## config.mk

```make
export PLATFORM = asap7
export DESIGN_NAME = fixed_point_multiply
export DESIGN_NICKNAME = d
export VERILOG_FILES = /design/src/rtl/fxp_pkg.sv /design/src/rtl/fxp_sat_trunc.sv /design/src/rtl/fixed_point_multiply.sv
export SDC_FILE = /design/constraint.sdc
export NUM_CORES = 1
export LEC_CHECK = 0
export BUFFER_PORTS_ARGS = -buffer_cell BUFx3_ASAP7_75t_R
export CAP_MARGIN = 20
export CORE_MARGIN = 1
export CORE_UTILIZATION = 55
export CORNER = TC
export CTS_CLUSTER_SIZE = 28
export DETAILED_ROUTE_END_ITERATION = 10
export PLACE_DENSITY = 0.78
export SETUP_SLACK_MARGIN = 10.0
export SYNTH_ARGS = -nofsm -noshare
export SYNTH_HDL_FRONTEND = slang
export SYNTH_SLANG_ARGS = --single-unit
```

## constraint.sdc

```tcl
# times in ps, capacitances in fF
create_clock -name clk -period 1115 [get_ports clk]
set_clock_uncertainty 10 [all_clocks]
set_input_delay 167.25 -clock clk [delete_from_list [all_inputs] [get_ports clk]]
set_output_delay 167.25 -clock clk [all_outputs]
set_load 3 [all_outputs]
```

## src/rtl/fxp_pkg.sv

```systemverilog
// Shared definitions for the 20-bit sign-magnitude fixed-point datapath.
// Word layout: sign at the MSB, INT_BITS integer bits, FRAC_BITS fraction bits.
package fxp_pkg;

    localparam int BITSIZE   = 20;
    localparam int FRAC_BITS = 15;
    localparam int INT_BITS  = BITSIZE - 1 - FRAC_BITS;
    localparam int MAG_W     = BITSIZE - 1;
    localparam int PROD_W    = 2 * MAG_W;

    localparam logic [MAG_W-1:0] MAG_MAX = {MAG_W{1'b1}};

    typedef logic [BITSIZE-1:0] fxp_t;
    typedef logic [MAG_W-1:0]   mag_t;
    typedef logic [PROD_W-1:0]  prod_t;

endpackage

```

## src/rtl/fxp_sat_trunc.sv

```systemverilog
// Turns a full-width unsigned magnitude product plus a sign into a fixed-point word:
// drops the extra fraction bits (toward zero), saturates, and never emits negative zero.
module fxp_sat_trunc
    import fxp_pkg::*;
(
    input  prod_t product,
    input  logic  sign,
    output fxp_t  word,
    output logic  overflow
);

    prod_t shifted_s;
    mag_t  mag_s;
    logic  ovf_s;

    // Truncate, clamp to full scale, and clear the sign on a zero magnitude.
    always_comb begin
        shifted_s = product >> FRAC_BITS;
        ovf_s     = (shifted_s > PROD_W'(MAG_MAX));
        if (ovf_s) begin
            mag_s = MAG_MAX;
        end else begin
            mag_s = shifted_s[MAG_W-1:0];
        end
        if (mag_s == {MAG_W{1'b0}}) begin
            word = {BITSIZE{1'b0}};
        end else begin
            word = {sign, mag_s};
        end
        overflow = ovf_s;
    end

endmodule

```

## src/rtl/fixed_point_multiply.sv

```systemverilog
// Registered sign-magnitude fixed-point multiplier, one result per cycle, latency one.
// C and overflow keep their last value while no new operand pair is presented.
module fixed_point_multiply
    import fxp_pkg::*;
(
    input  logic clk,
    input  logic rst,
    input  logic in_valid,
    input  fxp_t A,
    input  fxp_t B,
    output fxp_t C,
    output logic out_valid,
    output logic overflow
);

    prod_t product_s;
    logic  sign_s;
    fxp_t  word_s;
    logic  ovf_s;

    fxp_t  c_r;
    logic  out_valid_r;
    logic  overflow_r;

    // Magnitudes multiply unsigned; the sign is handled separately.
    assign product_s = PROD_W'(A[MAG_W-1:0]) * PROD_W'(B[MAG_W-1:0]);
    assign sign_s    = A[BITSIZE-1] ^ B[BITSIZE-1];

    fxp_sat_trunc u_sat_trunc (
        .product  (product_s),
        .sign     (sign_s),
        .word     (word_s),
        .overflow (ovf_s)
    );

    // Output register: capture on in_valid, otherwise hold data and drop valid.
    always_ff @(posedge clk) begin
        if (rst) begin
            c_r         <= {BITSIZE{1'b0}};
            out_valid_r <= 1'b0;
            overflow_r  <= 1'b0;
        end else if (in_valid) begin
            c_r         <= word_s;
            out_valid_r <= 1'b1;
            overflow_r  <= ovf_s;
        end else begin
            out_valid_r <= 1'b0;
        end
    end

    assign C         = c_r;
    assign out_valid = out_valid_r;
    assign overflow  = overflow_r;

endmodule

```

==> results.tsv, run 1 <==
stage	metric	value	unit
min_path	hold_start	C[19]	
detailed_routing	drc	0	
setup_path	rr_endpoint	C[18]	
logic_synthesis	synth_nets	2157	
min_path	worstHoldPathType	flop to flop	
setup_path	rrSetupSlack	988	ps
cts	cts_tree	done	
min_path	min_path_cells	1	
detailed_routing	firstDrtPassIters	4	
detailed_routing	avgViaCountPerCell	6.80	
timing	max-slew-margin-rel	37.2	%
cts	cts.sink_count	22	
floorplanning	die_h	20.8	µm
min_path	min_to	C[19]	
floorplanning	die_area	431	µm²
setup_path	crit_fanout	20	
setup_path	rr_worst_depth	3	
floorplanning	start_util	55.6	%
detailed_routing	routed-via-count	13500	
layout	mostFrequentLayoutCells	INVx1 (500), AND2x2 (339), FAx1 (274)	
setup_path	worstPathArrival	1109	ps
setup_path	max_stage_delay	139	ps
detailed_routing	routed_wl	3.72	mm
timing	min_period_over_period	96.0	%
cts	clockBufferDepth	2	
floorplanning	rows	69	
floorplanning	chipWidth	20.8	µm
logic_synthesis	ys_async_sr_fraction	0	%
run_status	status	finished clean	
global_route	grt_pass1_wl	6.26	mm
layout	final_common_cell	INVx1	
timing	finalSetupViolCount	0	
setup_path	crit_path_start_kind	primary input	
layout	area_growth	2.88	%
logic_synthesis	avgSynthCellArea	0.105	µm²
place	gp_congestion	0.610	
cts	cts_buffers	3	
floorplanning	io_pins	65	
layout	diodes	0	
flow_run	maxCapViolCount	0	
floorplanning	core	348	µm²
setup_path	required	1153	ps
layout	drive_gt1_share	39.7	%
timing	fin_tns_setup	0	ps
global_route	grt_overflow	0	
place	portBuffers	64	
layout	nNetsFinal	2163	
logic_synthesis	synth_cell_types	43	
setup_path	crit_type	primary input to flop	
layout	fillerInstances	1757	
global_route	first_global_vias	13100	
timing	max_freq	935	MHz
logic_synthesis	ys_ff_latch	22	
setup_path	r2r-start	C[18]	
timing	slew_viol_final	0	
logic_synthesis	ys_warn_count	1	
timing	layout_min_cycle_time	1070	ps
logic_synthesis	ys.flop_type	DFFHQNx1	
cts	ctsResizeCount	0	
global_route	grt_max_degree	26	
place	dp_hpwl	3.26	mm
cts	clkTransAtPathRegs	23	ps
cts	cts_htree_levels	1	
setup_path	end_kind	flop	
global_route	grt_util_all_layers	10.8	%
timing	max_slew.worst_pin.slew	201	ps
setup_path	crit_path_top_delay_cell	FAx1	
timing	hold_violations	0	
detailed_routing	first_iter_violations	358	
cts	insertion_delay	52	ps
logic_synthesis	seq_area_frac_synth	3.32	%
logic_synthesis	syn_inst	1840	
setup_path	cp_top_family	adder cells	
detailed_routing	wire_per_inst	1.88	µm
logic_synthesis	netlist_area	193	µm²
setup_path	cp_num_buf_inv	3	
detailed_routing	drtAntennaViolNets	0	
setup_path	path_common_cell	FAx1	
timing	rsz0062_at_grt	no	
setup_path	path_cells	BUFx3, AND2x2, FAx1, INVx1, FAx1, OR2x2, NOR2x1, FAx1, XNOR2x2, FAx1, NOR2x1, AND4x1, AO221x2, OA31x2, OA21x2, OA211x2, NOR2x2, AOI211x1, OR5x1, BUFx3, OR3x1, OA211x2	
cts	root_buffer	BUFx4	
## Yosys cell counts, types with 4 or more instances
cell / n / area, µm²
BUFx6f: 4 / 0.583
AOI211x1: 4 / 0.700
OAI22x1: 6 / 0.875
FAx1: 274 / 55.9
MAJx2: 38 / 4.99
AND5x1: 11 / 1.28
BUFx2: 87 / 6.34
AOI21x1: 10 / 1.17
NAND2x1: 86 / 7.52
AND2x2: 339 / 29.7
OA31x2: 4 / 0.875
OA21x2: 44 / 4.49
AO32x1: 5 / 0.583
NAND3x1: 6 / 0.962
OAI21x1: 17 / 1.98
NOR3x1: 7 / 1.12
AND3x1: 30 / 2.62
DFFHQNx1: 22 / 6.42
XNOR2x2: 75 / 12.0
NOR2x1: 43 / 3.76
XOR2x2: 65 / 10.4
OA211x2: 27 / 3.15
AND4x1: 24 / 2.45
OR2x2: 32 / 2.80
AO21x1: 21 / 1.84
OR3x1: 30 / 2.62
INVx1: 500 / 21.9
## flip-flops by register name, summed over array words and instances (netlist names)
signal / flops
C: 20
out_valid: 1
overflow: 1
## routing by layer
metal,share of wire [%],wire [µm],track usage [%]
M3,50,1860,22.3
M4,14,512,2.69
M7,0,0,0
M5,1.7,65,1.15
M6,0,0,0
M2,34,1280,26.3
## cell families after synthesis
family | share of synthesized area, %
AOI/OAI and AO/OA | 9.50
adders and majority gates | 31.5
buffers and inverters | 15.0
xor gates and xnor gates | 11.9
DFF | 3.32
and+or+nand+nor | 28.9
## timing repair
action	CTS	global route
setup endpoints to repair	0	13
hold buffers	0	0
setup buffers	0	2
## per-stage QoR
stage	cell area [µm²]	setup WS, ps	instances	hold slack, ps	util, %
detailed placement	198	-12.7	1977	42.1	57.0
CTS	199	42.0	1981	41.9	57.1
floorplan	194	12.3	1840	40.5	-
finish	199	45.0	1983	42.2	57.2
global route	199	10.8	1983	44.5	57.2
global placement	198	-4.27	1977	41.6	57.0
## cell type report
class,count,area (µm²),share of cell area [%]
Inverter,501,21.9,11.0
Tap cell,138,4.02,2.02
Timing Repair Buffer,93,8.14,4.09
Clock buffer,4,0.423,0.212
Sequential cell,22,6.42,3.22
Multi-Input combinational cell,1225,158,79.4
## how the worst max path moves through the flow
| stage | start | endpoint | depth (start not counted) |
|---|---|---|---|
| final | B[4] | C[8] | 22 |
| after global routing | B[8] | C[8] | 26 |
| after CTS | A[16] | C[6] | 27 |
| after detailed placement | A[16] | C[6] | 27 |
| after global placement | A[16] | C[1] | 27 |
| after floorplan | A[17] | C[15] | 28 |
Power of run 1 is left out: the tool's default activity adds up to more than one toggle a clock period on the data nets, which glitch-free logic cannot reach.
==> inputs of run 2 (changes only) <==
CORE_ASPECT_RATIO = 1.25   (was unset)
==> run 2 against run 1 <==
Compared with the run above: sequential cell count did not move; count of clock-buffer cells in the layout did not move; core utilization is 0.11 points higher; register-to-register slack about the same; first-iteration DRC count is 27% higher; via count rose by 0.50%; die area grew 0.11%; critical path depth up 1; sequential share of layout area about the same; worst hold slack gained 0.076 ps; fmax is essentially flat; cell count increased by 0.71%.
==> results.tsv, run 2 (same netlist as run 1, synthesis figures left out) <==
stage	metric	value	unit	change
run_status	status	finished clean		
cts	cts_buffers	3		unchanged
timing	min_period_over_period	95.9	%	about the same
setup_path	worstPathArrival	1106	ps	-2 ps
global_route	grt_max_degree	25		-3.8%
layout	ff_latch_area	6.42	µm²	unchanged
detailed_routing	routed_wl	3.85	mm	+3.4%
cts	clockBufferDepth	2		unchanged
cts	holdBufCountCts	0		unchanged
min_path	min_to	C[19]		
global_route	grt_pass1_wl	6.49	mm	+3.6%
timing	max_slew.worst_pin.slew	143	ps	-57.7 ps
timing	finalSetupViolCount	0		unchanged
setup_path	crit_path_start_kind	primary input		
timing	hold_ws	42.3	ps	+0.0759 ps
setup_path	rrSetupSlack	988	ps	about the same
floorplanning	die_area	431	µm²	+0.11%
place	placed_area	199	µm²	+0.13%
timing	max_freq	935	MHz	about the same
floorplanning	die_h	23.0	µm	+11%
setup_path	crit_path_top_delay_cell	FAx1		
setup_path	crit_fanout	23		+15%
timing	rsz0062_at_grt	no		
setup_path	cp_num_buf_inv	6		+3
flow_run	maxCapViolCount	0		unchanged
layout	final_common_cell	INVx1		
min_path	min_path_cells	1		unchanged
setup_path	path_cells	BUFx3, AND2x2, FAx1, INVx1, FAx1, INVx1, FAx1, INVx1, FAx1, INVx1, FAx1, INVx1, FAx1, XOR2x2, AND3x1, AND2x2, AND3x1, NAND2x1, OA211x2, XNOR2x1, OR5x1, OR3x1, OA211x2		
layout	mostFrequentLayoutCells	INVx1 (500), AND2x2 (339), FAx1 (274)		
global_route	grt_overflow	0		unchanged
setup_path	max_stage_delay	117	ps	-23 ps
timing	hold_violations	0		unchanged
detailed_routing	drtAntennaViolNets	0		unchanged
floorplanning	io_pins	65		unchanged
cts	clkTransAtPathRegs	23	ps	about the same
min_path	hold_start	C[19]		
timing	slew_viol_final	0		unchanged
setup_path	required	1152	ps	about the same
timing	layout_min_cycle_time	1069	ps	-0.849 ps
cts	cts.sink_count	22		unchanged
cts	insertion_delay	52	ps	about the same
setup_path	crit_type	primary input to flop		
setup_path	path_common_cell	FAx1		
place	portBuffers	64		unchanged
cts	root_buffer	BUFx4		
global_route	first_global_vias	13500		+3.5%
layout	drive_gt1_share	39.7	%	-0.065 points
layout	design_area	199	µm²	+0.18%
setup_path	cp_top_family	adder cells		
setup_path	rr_worst_depth	3		unchanged
min_path	worstHoldPathType	flop to flop		
place	dp_hpwl	3.31	mm	+1.7%
timing	max-slew-margin-rel	55.2	%	+18 points
detailed_routing	avgViaCountPerCell	6.78		-0.21%
floorplanning	chipWidth	18.8	µm	-9.5%
cts	cts_setup_buffers	0		unchanged
layout	diodes	0		unchanged
cts	cts_tree	done		
floorplanning	core	348	µm²	about the same
detailed_routing	routed-via-count	13500		+0.50%
place	gp_congestion	0.614		+0.66%
global_route	grt_util_all_layers	11.3	%	+0.50 points
layout	nNetsFinal	2161		-0.092%
layout	area_growth	3.06	%	
cts	cts_htree_levels	1		unchanged
floorplanning	rows	77		+12%
setup_path	rr_endpoint	C[10]		
layout	fillerInstances	1788		+1.8%
detailed_routing	drc	0		unchanged
detailed_routing	first_iter_violations	455		+27%
layout	multi_input_area	158	µm²	unchanged
floorplanning	start_util	55.6	%	about the same
cts	ctsResizeCount	0		unchanged
layout	largest_reg_flops	20		unchanged
detailed_routing	firstDrtPassIters	4		unchanged
detailed_routing	wire_per_inst	1.93	µm	+2.7%
setup_path	r2r-start	C[10]		
setup_path	end_kind	flop		
==> run 2: metal layers <==
| metal | share of wire (%) | routed length [µm] | up-vias | GRT usage, % |
|---|---|---|---|---|
| M3 | 54 | 2060 | 997 | 24.8 |
| M1 | - | - | 4813 | - |
| M4 | 13 | 504 | 81 | 2.27 |
| M2 | 31 | 1190 | 7653 | 25.9 |
| M6 | 0 | 0 | 0 | 0 |
| M5 | 2.5 | 95 | 0 | 1.69 |
| M7 | 0 | 0 | - | 0 |
==> run 2: cell type report <==
type / instances / area share [%]
clock buffers: 4 / 0.212
inverters: 501 / 11.0
multi-input cells: 1225 / 79.3
flip-flops and latches: 22 / 3.22
well taps: 154 / 2.25
repair buffers: 91 / 4.02
==> run 2: worst max-delay path by stage <==
stage / startpoint / endpoint / slack [ps] / cells past startpoint
2_1_floorplan: A[17] / C[15] / 12 / 28
3_3_place_gp: B[7] / C[6] / 14 / 21
3_5_place_dp: A[8] / C[9] / -9 / 24
4_1_cts: A[8] / C[9] / 46 / 24
5_1_grt: B[9] / C[9] / 12 / 24
6_report: B[10] / C[8] / 46 / 23
==> run 2: worst reg2reg max path, stage by stage, from the launching register on <==
cell and delay (ps):
DFFHQNx1 51, INVx1 14, OA21x2 23, OA21x2 22
==> run 2: metrics by stage <==
| step | setup TNS (ps) | utilization (%) | setup slack, ps | std cells |
|---|---|---|---|---|
| 2_1_floorplan | 0 | - | 12.3 | 1840 |
| 3_3_place_gp | 0 | 57.1 | 13.6 | 1990 |
| 3_5_place_dp | -101 | 57.1 | -8.78 | 1990 |
| 4_1_cts | 0 | 57.2 | 45.9 | 1994 |
| 5_1_grt | 0 | 57.3 | 12.2 | 1997 |
| 6_report | 0 | 57.3 | 45.8 | 1997 |
Power of run 2 is left out for the same reason.
